<file path="src/rtl/sap1_pkg.sv">
// Shared SAP-1 types and widths for the manual programming front end.
package sap1_pkg;

  localparam int unsigned SAP1_ADDR_W = 4;
  localparam int unsigned SAP1_DATA_W = 8;

  typedef enum logic [1:0] {StIdle, StSetup, StStrobe, StHold} state_e;

  // Address pointer step; wraps naturally at the 4-bit boundary.
  function automatic logic [SAP1_ADDR_W-1:0] addr_inc(input logic [SAP1_ADDR_W-1:0] a);
    return a + {{(SAP1_ADDR_W-1){1'b0}}, 1'b1};
  endfunction

endpackage

</file>
<file path="src/rtl/sap1_prog_loader_if.sv">
// Front-panel switches in, address-mux / RAM-write signals out.
interface sap1_prog_loader_if;
  import sap1_pkg::*;

  logic                   run_sw;
  logic                   write_btn;
  logic                   auto_inc;
  logic [SAP1_ADDR_W-1:0] addr_sw;
  logic [SAP1_DATA_W-1:0] data_sw;
  logic                   mux_select;
  logic [SAP1_ADDR_W-1:0] man_addr;
  logic [SAP1_DATA_W-1:0] ram_wdata;
  logic                   ram_we;
  logic                   busy;
  logic                   run_ok;

  modport master (
    output run_sw, write_btn, auto_inc, addr_sw, data_sw,
    input  mux_select, man_addr, ram_wdata, ram_we, busy, run_ok
  );

  modport slave (
    input  run_sw, write_btn, auto_inc, addr_sw, data_sw,
    output mux_select, man_addr, ram_wdata, ram_we, busy, run_ok
  );

endinterface

</file>
<file path="src/rtl/sap1_debounce.sv">
// Two-flop synchroniser, stability counter and one-cycle pulse on an accepted 0->1 change.
module sap1_debounce #(
  parameter int unsigned DEB_CYCLES = 16
) (
  input  logic clk,
  input  logic clr_n,
  input  logic raw,
  output logic rise
);

  localparam int unsigned CntW = (DEB_CYCLES > 1) ? $clog2(DEB_CYCLES) : 1;

  logic            sync1_q, sync2_q, level_q;
  logic [CntW-1:0] cnt_q;

  always_ff @(posedge clk or negedge clr_n) begin
    if (!clr_n) begin
      sync1_q <= 1'b0;
      sync2_q <= 1'b0;
      level_q <= 1'b0;
      cnt_q   <= '0;
      rise    <= 1'b0;
    end else begin
      sync1_q <= raw;
      sync2_q <= sync1_q;
      rise    <= 1'b0;
      // Any glitch back to the accepted level restarts the stability window.
      if (sync2_q == level_q) begin
        cnt_q <= '0;
      end else if (cnt_q == CntW'(DEB_CYCLES - 1)) begin
        level_q <= sync2_q;
        cnt_q   <= '0;
        rise    <= sync2_q;
      end else begin
        cnt_q <= cnt_q + CntW'(1);
      end
    end
  end

endmodule

</file>
<file path="src/rtl/sap1_prog_loader.sv">
// Manual RAM programming front end: debounced WRITE, setup/strobe/hold write cycle,
// and hand-over of the 74157 address mux to the bus side in run mode.
module sap1_prog_loader
  import sap1_pkg::*;
#(
  parameter int unsigned DEB_CYCLES = 16,
  parameter int unsigned SETUP_CYC  = 2,
  parameter int unsigned WE_CYC     = 2
) (
  input logic               clk,
  input logic               clr_n,
  sap1_prog_loader_if.slave bus
);

  localparam int unsigned TmrMax = (SETUP_CYC > WE_CYC) ? SETUP_CYC : WE_CYC;
  localparam int unsigned TmrW   = (TmrMax > 1) ? $clog2(TmrMax) : 1;

  state_e                 state_q;
  logic [TmrW-1:0]        tmr_q;
  logic [SAP1_ADDR_W-1:0] ptr_q, man_addr_q;
  logic [SAP1_DATA_W-1:0] wdata_q;
  logic                   inc_q, we_q, busy_q, sel_q;
  logic                   run_s1_q, run_s;
  logic                   wr_req;

  always_ff @(posedge clk or negedge clr_n) begin
    if (!clr_n) begin
      run_s1_q <= 1'b0;
      run_s    <= 1'b0;
    end else begin
      run_s1_q <= bus.run_sw;
      run_s    <= run_s1_q;
    end
  end

  sap1_debounce #(
    .DEB_CYCLES(DEB_CYCLES)
  ) u_deb (
    .clk  (clk),
    .clr_n(clr_n),
    .raw  (bus.write_btn),
    .rise (wr_req)
  );

  always_ff @(posedge clk or negedge clr_n) begin
    if (!clr_n) begin
      state_q    <= StIdle;
      tmr_q      <= '0;
      ptr_q      <= '0;
      man_addr_q <= '0;
      wdata_q    <= '0;
      inc_q      <= 1'b0;
      we_q       <= 1'b0;
      busy_q     <= 1'b0;
      sel_q      <= 1'b0;
    end else begin
      unique case (state_q)
        StIdle: begin
          sel_q      <= run_s;
          man_addr_q <= bus.auto_inc ? ptr_q : bus.addr_sw;
          if (wr_req && !run_s) begin
            state_q <= StSetup;
            busy_q  <= 1'b1;
            wdata_q <= bus.data_sw;
            // auto_inc is captured here so a mid-write change cannot move the pointer.
            inc_q   <= bus.auto_inc;
            tmr_q   <= '0;
          end
        end
        StSetup: begin
          if (run_s) begin
            state_q <= StIdle;
            busy_q  <= 1'b0;
            sel_q   <= 1'b1;
          end else if (tmr_q == TmrW'(SETUP_CYC - 1)) begin
            state_q <= StStrobe;
            we_q    <= 1'b1;
            tmr_q   <= '0;
          end else begin
            tmr_q <= tmr_q + TmrW'(1);
          end
        end
        StStrobe: begin
          if (tmr_q == TmrW'(WE_CYC - 1)) begin
            state_q <= StHold;
            we_q    <= 1'b0;
            tmr_q   <= '0;
          end else begin
            tmr_q <= tmr_q + TmrW'(1);
          end
        end
        StHold: begin
          state_q <= StIdle;
          busy_q  <= 1'b0;
          // Select is loaded on the edge that enters IDLE, so it only ever rises in IDLE.
          sel_q   <= run_s;
          if (inc_q) ptr_q <= addr_inc(ptr_q);
        end
        default: state_q <= StIdle;
      endcase
    end
  end

  assign bus.mux_select = sel_q;
  assign bus.run_ok     = sel_q;
  assign bus.man_addr   = man_addr_q;
  assign bus.ram_wdata  = wdata_q;
  assign bus.ram_we     = we_q;
  assign bus.busy       = busy_q;

endmodule

</file>
<file path="src/flat_wrapper.sv">
// flat-port wrapper written by rule: the top's interface ports become plain ports
module sap1_prog_loader_flat import sap1_pkg::*;
#(
  parameter int unsigned DEB_CYCLES = 16,
  parameter int unsigned SETUP_CYC  = 2,
  parameter int unsigned WE_CYC     = 2
)
  (clk, clr_n, bus_run_sw, bus_write_btn, bus_auto_inc, bus_addr_sw, bus_data_sw, bus_mux_select, bus_man_addr, bus_ram_wdata, bus_ram_we, bus_busy, bus_run_ok);
  sap1_prog_loader_if bus_i ();
  input logic clk;
  input logic clr_n;
  input wire logic [$bits(bus_i.run_sw)-1:0] bus_run_sw;
  input wire logic [$bits(bus_i.write_btn)-1:0] bus_write_btn;
  input wire logic [$bits(bus_i.auto_inc)-1:0] bus_auto_inc;
  input wire logic [$bits(bus_i.addr_sw)-1:0] bus_addr_sw;
  input wire logic [$bits(bus_i.data_sw)-1:0] bus_data_sw;
  output wire logic [$bits(bus_i.mux_select)-1:0] bus_mux_select;
  output wire logic [$bits(bus_i.man_addr)-1:0] bus_man_addr;
  output wire logic [$bits(bus_i.ram_wdata)-1:0] bus_ram_wdata;
  output wire logic [$bits(bus_i.ram_we)-1:0] bus_ram_we;
  output wire logic [$bits(bus_i.busy)-1:0] bus_busy;
  output wire logic [$bits(bus_i.run_ok)-1:0] bus_run_ok;
  assign bus_i.run_sw = bus_run_sw;
  assign bus_i.write_btn = bus_write_btn;
  assign bus_i.auto_inc = bus_auto_inc;
  assign bus_i.addr_sw = bus_addr_sw;
  assign bus_i.data_sw = bus_data_sw;
  assign bus_mux_select = bus_i.mux_select;
  assign bus_man_addr = bus_i.man_addr;
  assign bus_ram_wdata = bus_i.ram_wdata;
  assign bus_ram_we = bus_i.ram_we;
  assign bus_busy = bus_i.busy;
  assign bus_run_ok = bus_i.run_ok;
  sap1_prog_loader #(.DEB_CYCLES(DEB_CYCLES), .SETUP_CYC(SETUP_CYC), .WE_CYC(WE_CYC)) u_core (.clk(clk), .clr_n(clr_n), .bus(bus_i));
endmodule
</file>
<file path="config.mk">
export PLATFORM = asap7
export DESIGN_NAME = sap1_prog_loader_flat
export DESIGN_NICKNAME = d
export VERILOG_FILES = /design/src/rtl/sap1_pkg.sv /design/src/rtl/sap1_prog_loader_if.sv /design/src/rtl/sap1_debounce.sv /design/src/rtl/sap1_prog_loader.sv /design/src/flat_wrapper.sv
export SDC_FILE = /design/constraint.sdc
export NUM_CORES = 1
export LEC_CHECK = 0
export BUFFER_PORTS_ARGS = -buffer_cell BUFx2_ASAP7_75t_R
export CORE_AREA = 1.2 1.2 8.8 9
export CORNER = TC
export CTS_BUF_LIST = BUFx8_ASAP7_75t_R
export DETAILED_ROUTE_END_ITERATION = 8
export DIE_AREA = 0 0 10 10.2
export HOLD_SLACK_MARGIN = 5.0
export PLACE_DENSITY = 0.64
export SYNTH_ARGS = -nofsm -noshare
export SYNTH_HDL_FRONTEND = slang
export SYNTH_SLANG_ARGS = --single-unit
</file>
<file path="constraint.sdc">
# times in ps, capacitances in fF
create_clock -name clk -period 420 [get_ports clk]
set_clock_uncertainty 10 [all_clocks]
set_input_delay 84 -clock clk [delete_from_list [all_inputs] [get_ports clk]]
set_output_delay 84 -clock clk [all_outputs]
set_load 2 [all_outputs]
</file>
== Word-level counts from Yosys, hierarchy flattened ==
Cells that the tools add are included.
Storage, ports and cells
  register bits: 33
  output and inout port bits: 16
Cells by class
  mux-type cells: 23
  reductions and logical operators: 16
  equal/unequal tests: 11
  $add $sub $neg: 3
  bitwise gates (word level): 1
Operators with widths (number)
  2-to-1 mux 4 bit: 3
  2-to-1 mux 1 bit: 11
  AND reduction 3 bit: 3
  adder 4 x 1 -> 4 bit (second input constant): 2
  2-to-1 mux 2 bit: 4
  != test 2 x 1 -> 1 bit (second input constant): 4
  one-hot mux 2 bit (4 select lines): 1
  AND reduction 2 bit: 4
  one-hot mux 1 bit (3 select lines): 2
  nonzero test 3 bit: 2
  == test 2 bit (second input constant): 2
  == test 4 bit (second input constant): 1
  one-hot mux 1 bit (2 select lines): 2
  AND reduction 4 bit: 1
  nonzero test 2 bit: 2
  != test 3 x 1 -> 1 bit (second input constant): 1
  == test 2 x 1 -> 1 bit (second input constant): 1
  zero test 2 bit: 1
  != test 2 bit (second input constant): 1
  OR reduction 2 bit: 1
  adder 1 bit (second input constant): 1
  == test 1 bit: 1
  logical AND 1 bit: 1
  zero test 1 bit: 1
  NOT 1 bit: 1

== Depth between registers and ports, before layout ==
Gate-level depths: netlist (run 1).
  depth after elaboration: 4
  gate-level depth with buffers: 6
  mapped depth without buffers: 4

== Hierarchy ==
Synthesis (run 1) repeated with hierarchy kept, for this count alone.
Unflattened totals
  cell total of the unflattened synthesis: 143
  area total of the unflattened synthesis: 22.307 sq um
By module, submodules not included
  sap1_prog_loader: area an instance 17.700 sq um, cells each 117, instances 1
  sap1_debounce: area an instance 4.607 sq um, cells each 26, instances 1

== Worst setup path before layout (run 1) ==
No wires, ideal clock.
  path kind: flip-flop to flip-flop
  from: register u_core.state_q[1]
  to: register u_core.ptr_q[3]
  buffers on the path: 1
  cell stages (with the launch flop): 6
  data arrival time: 192.0 ps
  data required time: 381.6 ps
  setup slack: 189.6 ps
  period minus slack after synthesis: 230.4 ps
  cell sequence: DFFASRHQNx1 > BUFx6f > OR3x1 > OR3x1 > NOR2x1 > XNOR2x1
On the way
  word-level cells in the longest chain between the ends: 2
Ends and longest elaborated chain
  start: declaration: line sap1_prog_loader.sv:18  | state_e state_q;
  start signal: assignment: line sap1_prog_loader.sv:47  | state_q <= StIdle;
  start signal: assignment: line sap1_prog_loader.sv:62  | state_q <= StSetup;
  start signal: assignment: line sap1_prog_loader.sv:72  | state_q <= StIdle;
  == test 2 bit: line sap1_prog_loader.sv:57  | unique case (state_q)
  AND reduction 2 bit (no line)
  end signal: assignment: line sap1_prog_loader.sv:97  | if (inc_q) ptr_q <= addr_inc(ptr_q);
  end: declaration: line sap1_prog_loader.sv:20  | logic [SAP1_ADDR_W-1:0] ptr_q, man_addr_q;
No other way between the ends.
A chain may end at the register's enable or synchronous reset.

== Worst setup path after layout (run 1) ==
  from: register u_core.state_q[0]
  to: register u_core.ptr_q[3]
Same word-level chain as after synthesis.

==> key figures, run 1 <==
Outcome
  – Status: finished, final reports clean

Detailed routing
  – Antenna viol nets, final: 0
  – Drt initial violations: 11
  – Wire per inst: 1.24 µm
  – Max Used Layer: M5
  – M3 WL post-DR: roughly 140 µm
  – Initial DRT Pass Iterations: 3
  – DRT M2 WL: ~130 µm
  – Vias: approximately 1400
  – Drc violations: 0
  – Wire length on M4: between 30 and 40 µm
  – DRT Wirelength: about 320 µm
  – Routed vias/inst: 5.19

STA
  – Max Slew Vio Count: 0
  – Min Tclk post-route: 267 ps
  – RSZ-0062 raised after global routing: no
  – Tcrit/Tclk final: 0.635
  – Setup TNS: 0 ps
  – Max-Slew Margin vs Limit: 0.552
  – Tightest Pin Transition: 143 ps
  – Final setup violation count: 0
  – Peak Freq: about 3700 MHz
  – Final Hold Vio Count: 0

Setup path
  – CP max stage delay: 107 ps
  – CP max FO: 14
  – Crit path kind: reg2reg
  – Worst path most repeated cell: OR3x1
  – Required @ worst endpoint: 438 ps
  – CP Launch Type: register
  – CP Cell Sequence: OR3x1, OR3x1, NOR2x1, XNOR2x1
  – CP arrival: about 280 ps
  – CP Capture Type: register
  – Worst path slowest cell: DFFASRHQNx1
  – CP bufs+invs: 0
  – Crit path max-delay family: simple AND/OR/NAND/NOR gates

Floorplanning
  – Die Ht: 10.2 µm
  – Area of the die: 102 µm²
  – Chip width: 10 µm
  – Io pins: 33
  – Core ar.: ~57 µm²
  – Row count: 28
  – Starting Density: 0.388

Synthesis
  – Seq/Total Area, Yosys: 0.567
  – Top cell type's share of synthesized area: 0.567
  – Ys flop type: DFFASRHQNx1
  – Fraction of registers with async set/reset: 1.00
  – Synth warnings: 1
  – Area leader, netlist: DFFASRHQNx1
  – Mapped cell area: 22.0 µm²
  – Yosys reg bits: 33
  – Library cells used by synthesis: 24
  – Syn avg cell area: about 0.16 µm²
  – Top cells by area, synth: DFFASRHQNx1 (57%), NAND2x1 (4.8%), NOR2x1 (4.8%)
  – Syn Inst Count: roughly 140

Clocking
  – Postcts setup bufs: 0
  – Clock-pin slew on the worst setup and hold paths: 14 ps
  – H-tree depth: 2
  – Num CTS Buffers: 5
  – Hold-fix buffers, CTS: 0
  – Root buffer cell: BUFx8
  – CTS sink count: 33
  – Clock Path Buffers: 2
  – Clock Latency Late Sink: approximately 47 ps
  – # resized after CTS: 0
  – TritonCTS clock tree: done

Global routing
  – Largest net degree at the start of global routing: 34
  – Vias in the first global route: approximately 1300
  – GRT Total Usage: 0.0419
  – First-pass GRT wire length: about 530 µm
  – Global route overflow: 0

Cells and area
  – Final #Nets: 221
  – Layout fillers: about 320
  – Syn-to-layout area delta: 26.1%
  – Most frequent cells in the layout: DFFASRHQNx1 (33), TIEHIx1 (33), BUFx2 (32)
  – Share of cells above drive strength 1: 0.307
  – Multi-input gate area: about 7.7 µm²
  – Final core utilization: 0.490
  – Seq. cell area: roughly 13 µm²
  – ANT cells: 0

Power
  – Switch share: 0.268
  – Static leakage: 19.1 nW
  – Maximum vdd drop: around 1600 µV
  – Int Power: 0.000116 W
  – Pwr per Cell Area: roughly 5700 nW/µm²
  – Clock Power Share: 0.523
  – Seq pwr share: 0.393
  – Switching power: 0.0000425 W
  – Gate power share: 0.085

Placed design
  – Routability cong.: about 0.51
  – HPWL Detailed: around 240 µm
  – IO buf count: 32

Run
  – Number of max-cap violations: 0

Min path
  – HP Class: in2reg
[cells in the mapped netlist, types with 2 or more instances]
cell / n
AO32x1: 2
XOR2x2: 5
BUFx2: 3
DFFASRHQNx1: 33
BUFx6f: 2
OR3x1: 4
NAND2x1: 12
XNOR2x2: 2
AND2x2: 3
AND3x1: 4
AOI21x1: 3
OA21x2: 9
AO21x1: 11
NOR2x1: 12
OAI21x1: 2
INVx1: 23
OR2x2: 2
[final cells by class]
cell class                 count  area share
tap                           56      0.0587
clock inverter                 2     0.00420
sequential                    33       0.450
multi-input combinational     76       0.277
timing repair buffer          32      0.0839
clock buffer                   6      0.0378
inverter                      23      0.0362
tie                           33      0.0519
[metal layers]
metal,global-route usage,vias to the layer above
M7,0,-
M6,0,0
M5,0.0242,0
M4,0.0251,21
M3,0.0734,55
M2,0.0850,751
M1,-,527
[power by group through the flow]
stage / Sequential (W) / Clock, W / Combinational (W)
after floorplan: 0.0000634 / 0 / 0.00000807
after global placement: 0.0000636 / 0 / 0.0000135
after detailed placement: 0.0000637 / 0 / 0.0000135
after CTS: 0.0000624 / 0.0000841 / 0.0000135
after global routing: 0.0000625 / 0.0000872 / 0.0000145
final: 0.0000623 / 0.0000830 / 0.0000135
[stage by stage]
stage,area (µm²),power (W),hold slack (ps),instances,setup slack [ps]
after floorplan,23.4,0.0000715,36.6,171,190
after global placement,26.6,0.0000771,37.1,253,149
after detailed placement,26.6,0.0000772,37.2,253,148
after CTS,27.8,0.000160,28.2,261,152
after global routing,27.8,0.000164,27.3,261,145
final,27.8,0.000159,28.9,261,153
[worst paths after layout]
check | startpoint | endpoint | slack, ps | depth (start not counted)
worst max-delay path | u_core.state_q[0]$_DFFE_PN0P_ | u_core.ptr_q[3]$_DFFE_PN0P_ | 153 | 4
worst min-delay path | bus_write_btn | u_core.u_deb.sync1_q$_DFF_PN0_ | 29 | 1
worst max register to register | u_core.state_q[0]$_DFFE_PN0P_ | u_core.ptr_q[3]$_DFFE_PN0P_ | 153 | 4
worst min register to register | u_core.run_s1_q$_DFF_PN0_ | u_core.run_s$_DFF_PN0_ | 36 | 1
max in group asynchronous | clr_n | u_core.bus.man_addr[0]$_DFFE_PN0P_ | 320 | 1
min in group asynchronous | clr_n | u_core.bus.ram_wdata[7]$_DFFE_PN0P_ | 50 | 1
[state kept, by name, summed over array words and instances, names as in the netlist]
register / flops
u_core.tmr_q: 1
u_core.inc_q: 1
u_core.bus.man_addr: 4
u_core.bus.ram_wdata: 8
u_core.state_q: 2
u_core.u_deb.sync1_q: 1
u_core.ptr_q: 4
u_core.bus.mux_select: 1
u_core.u_deb.sync2_q: 1
u_core.bus.busy: 1
u_core.run_s1_q: 1
u_core.u_deb.rise: 1
u_core.u_deb.cnt_q: 4
u_core.bus.ram_we: 1
u_core.u_deb.level_q: 1
u_core.run_s: 1
[kinds of logic (layout without fill, tap and decap cells)]
kind of cell / Yosys count / after routing / synth area share
buffers and inverters: 29 / 63 / 0.0807
other: 1 / 33 / 0.00198
AND/OR/NAND/NOR: 38 / 38 / 0.152
XOR/XNOR: 8 / 8 / 0.0589
flip-flops: 33 / 33 / 0.567
AO/OA/AOI/OAI: 30 / 30 / 0.139
(Power assumes the default switching activity.)
==> inputs of run 2 (changes only) <==
--- a/config.mk
+++ b/config.mk
@@ -12,7 +12,7 @@
 export DETAILED_ROUTE_END_ITERATION = 8
 export DIE_AREA = 0 0 10 10.2
 export HOLD_SLACK_MARGIN = 5.0
-export PLACE_DENSITY = 0.64
+export PLACE_DENSITY = 0.66
 export SYNTH_ARGS = -nofsm -noshare
 export SYNTH_HDL_FRONTEND = slang
 export SYNTH_SLANG_ARGS = --single-unit
==> constraint.sdc (replaced) <==
# times in ps, capacitances in fF
create_clock -name clk -period 220 [get_ports clk]
set_clock_uncertainty 10 [all_clocks]
set_input_delay 44 -clock clk [delete_from_list [all_inputs] [get_ports clk]]
set_output_delay 44 -clock clk [all_outputs]
set_load 2 [all_outputs]
==> run 2 against run 1 <==
  * Clock power up 70%
  * Final area grew 5.5%
  * Utilization is 2.7 points higher
  * Global-route usage is essentially flat
  * Sequential share of layout area shrank 2.3 points
  * Cell count grew 6.9%
  * Non-clock buffer count up 18
  * Power is 82% higher
  * Critical path type unchanged
  * Largest cell class unchanged
==> key figures, run 2 (synthesized netlist as in run 1, its figures left out) <==
Outcome
  – Status: finished, final reports clean

STA
  – Peak Freq: 4690 MHz (+25%)
  – Tcrit/Tclk final: 0.970 (+0.334)
  – Setup TNS: 0 ps (unchanged)
  – Hold Slack: 5.22 ps (-23.6 ps)
  – Tightest Pin Transition: 143 ps (-0.434 ps)
  – Final setup violation count: 0 (unchanged)
  – RSZ-0062 raised after global routing: no
  – Min Tclk post-route: 213 ps (-53.5 ps)
  – Max Slew Vio Count: 0 (unchanged)
  – Final Hold Vio Count: 0 (unchanged)
  – Max-Slew Margin vs Limit: 0.553 (+0.00135)

Detailed routing
  – Wire per inst: 1.16 µm (-6.2%)
  – Initial DRT Pass Iterations: 2 (-1)
  – Vias: 1421 (+4.9%)
  – Drc violations: 0 (unchanged)
  – Drt initial violations: 9 (-2)
  – DRT Wirelength: 324 µm (+0.31%)
  – Routed vias/inst: 5.09 (-1.8%)
  – Antenna viol nets, final: 0 (unchanged)

Run
  – Number of max-cap violations: 0 (unchanged)

Floorplanning
  – Starting Density: 0.388 (unchanged)
  – Row count: 28 (unchanged)
  – Die Ht: 10.2 µm (unchanged)
  – Io pins: 33 (unchanged)
  – Core ar.: 56.7 µm² (unchanged)
  – Chip width: 10 µm (unchanged)
  – Area of the die: 102 µm² (unchanged)

Clocking
  – Root buffer cell: BUFx8
  – Clock Path Buffers: 2 (unchanged)
  – Clock-pin slew on the worst setup and hold paths: 14 ps (about the same)
  – Num CTS Buffers: 5 (unchanged)
  – CTS sink count: 33 (unchanged)
  – TritonCTS clock tree: done
  – Clock Latency Late Sink: 46 ps (about the same)
  – H-tree depth: 2 (unchanged)

Cells and area
  – Syn-to-layout area delta: 33.0%
  – Final #Nets: 239 (+8.1%)
  – Layout fillers: 309 (-2.2%)
  – Most frequent cells in the layout: BUFx2 (35), DFFASRHQNx1 (33), TIEHIx1 (33)
  – Share of cells above drive strength 1: 0.363 (+0.0559)
  – Commonest non-fill, non-tap cell in the layout: BUFx2
  – Final core utilization: 0.517 (+0.0267)
  – ANT cells: 0 (unchanged)
  – Design area: 29.3 µm² (+5.5%)
  – Seq. cell area: 12.5 µm² (unchanged)
  – Max reg flops: 8 (unchanged)
  – Multi-input gate area: 7.71 µm² (unchanged)

Power
  – Design Power: 0.000289 W (+82%)
  – Static leakage: 22.4 nW (+17%)
  – Pwr per Cell Area: 9850 nW/µm² (+73%)
  – Maximum vdd drop: 2480 µV (+57%)

Setup path
  – Crit path kind: reg2reg
  – CP arrival: 245 ps (-40 ps)
  – Required @ worst endpoint: 252 ps (-186 ps)
  – CP max FO: 18 (+4)
  – CP Capture Type: register
  – Crit path max-delay family: flip-flops
  – Worst path slowest cell: DFFASRHQNx1
  – CP max stage delay: 60 ps (-47 ps)
  – CP Cell Sequence: BUFx3, AND4x2, BUFx6f, NOR2x1, AO21x2
  – CP bufs+invs: 2 (+2)
  – CP Launch Type: register

Global routing
  – First-pass GRT wire length: 556 µm (+4.1%)
  – GRT Total Usage: 0.0421 (+0.000228)
  – Largest net degree at the start of global routing: 34 (unchanged)
  – Vias in the first global route: 1329 (+3.8%)
  – Global route overflow: 0 (unchanged)

Min path
  – HP Class: in2reg

Placed design
  – Post-place instance area: 27.7 µm² (+3.8%)
  – HPWL Detailed: 241 µm (+1.6%)
  – Routability cong.: 0.502 (-1.9%)
  – IO buf count: 32 (unchanged)
==> run 2: worst reg2reg max path: stages, from the launching register on <==
cell and delay, ps:
DFFASRHQNx1 60, BUFx3 30, AND4x2 38, BUFx6f 27
NOR2x1 18, AO21x2 26
==> run 2: per-stage QoR <==
stage          worst slack [ps]  instances
6_report                   6.65        279
5_1_grt                   0.314        279
4_1_cts                   0.853        274
3_5_place_dp               2.61        264
3_3_place_gp               3.14        264
2_1_floorplan             -10.4        171
==> run 2: final timing paths <==
path                       slack, ps                           start                             endpoint  cells past startpoint
min reg2reg                       37  u_core.u_deb.sync1_q$_DFF_PN0_       u_core.u_deb.sync2_q$_DFF_PN0_                      1
max in group asynchronous        160                           clr_n      u_core.u_deb.cnt_q[3]$_DFF_PN0_                      1
min                                5                      bus_run_sw            u_core.run_s1_q$_DFF_PN0_                      2
min in group asynchronous         11                           clr_n  u_core.bus.ram_wdata[7]$_DFFE_PN0P_                      1
max reg2reg                        7   u_core.state_q[1]$_DFFE_PN0P_  u_core.bus.ram_wdata[6]$_DFFE_PN0P_                      5
max                                7   u_core.state_q[1]$_DFFE_PN0P_  u_core.bus.ram_wdata[6]$_DFFE_PN0P_                      5
==> run 2: layout make-up <==
cell class / instances / share of cell area
clock buffer: 5 / 0.0298
clock inverter: 3 / 0.00547
inverter: 23 / 0.0343
multi-input combinational: 76 / 0.263
sequential: 33 / 0.427
tap: 56 / 0.0557
tie: 33 / 0.0492
timing repair buffer: 50 / 0.136
==> run 2: where the power goes <==
part,internal (W),switching (W),total (W)
clock,0.0000802,0.0000612,0.000141
combinational,0.0000137,0.0000155,0.0000292
sequential,0.000115,0.00000272,0.000118
==> run 2: metal layers <==
| metal | vias to the layer above | wire length [µm] | track usage |
|---|---|---|---|
| M5 | 0 | 13 | 0.0161 |
| M4 | 18 | 32 | 0.0255 |
| M2 | 778 | 132 | 0.0920 |
| M1 | 563 | - | - |
| M7 | - | 0 | 0 |
| M3 | 62 | 147 | 0.0740 |
| M6 | 0 | 0 | 0 |
==> run 2: what timing repair did <==
item	in CTS	in global routing
setup endpoints to repair	0	9
gates resized for setup	0	2
hold endpoints to repair	2	1
hold buffers	2	1
setup buffers	0	4
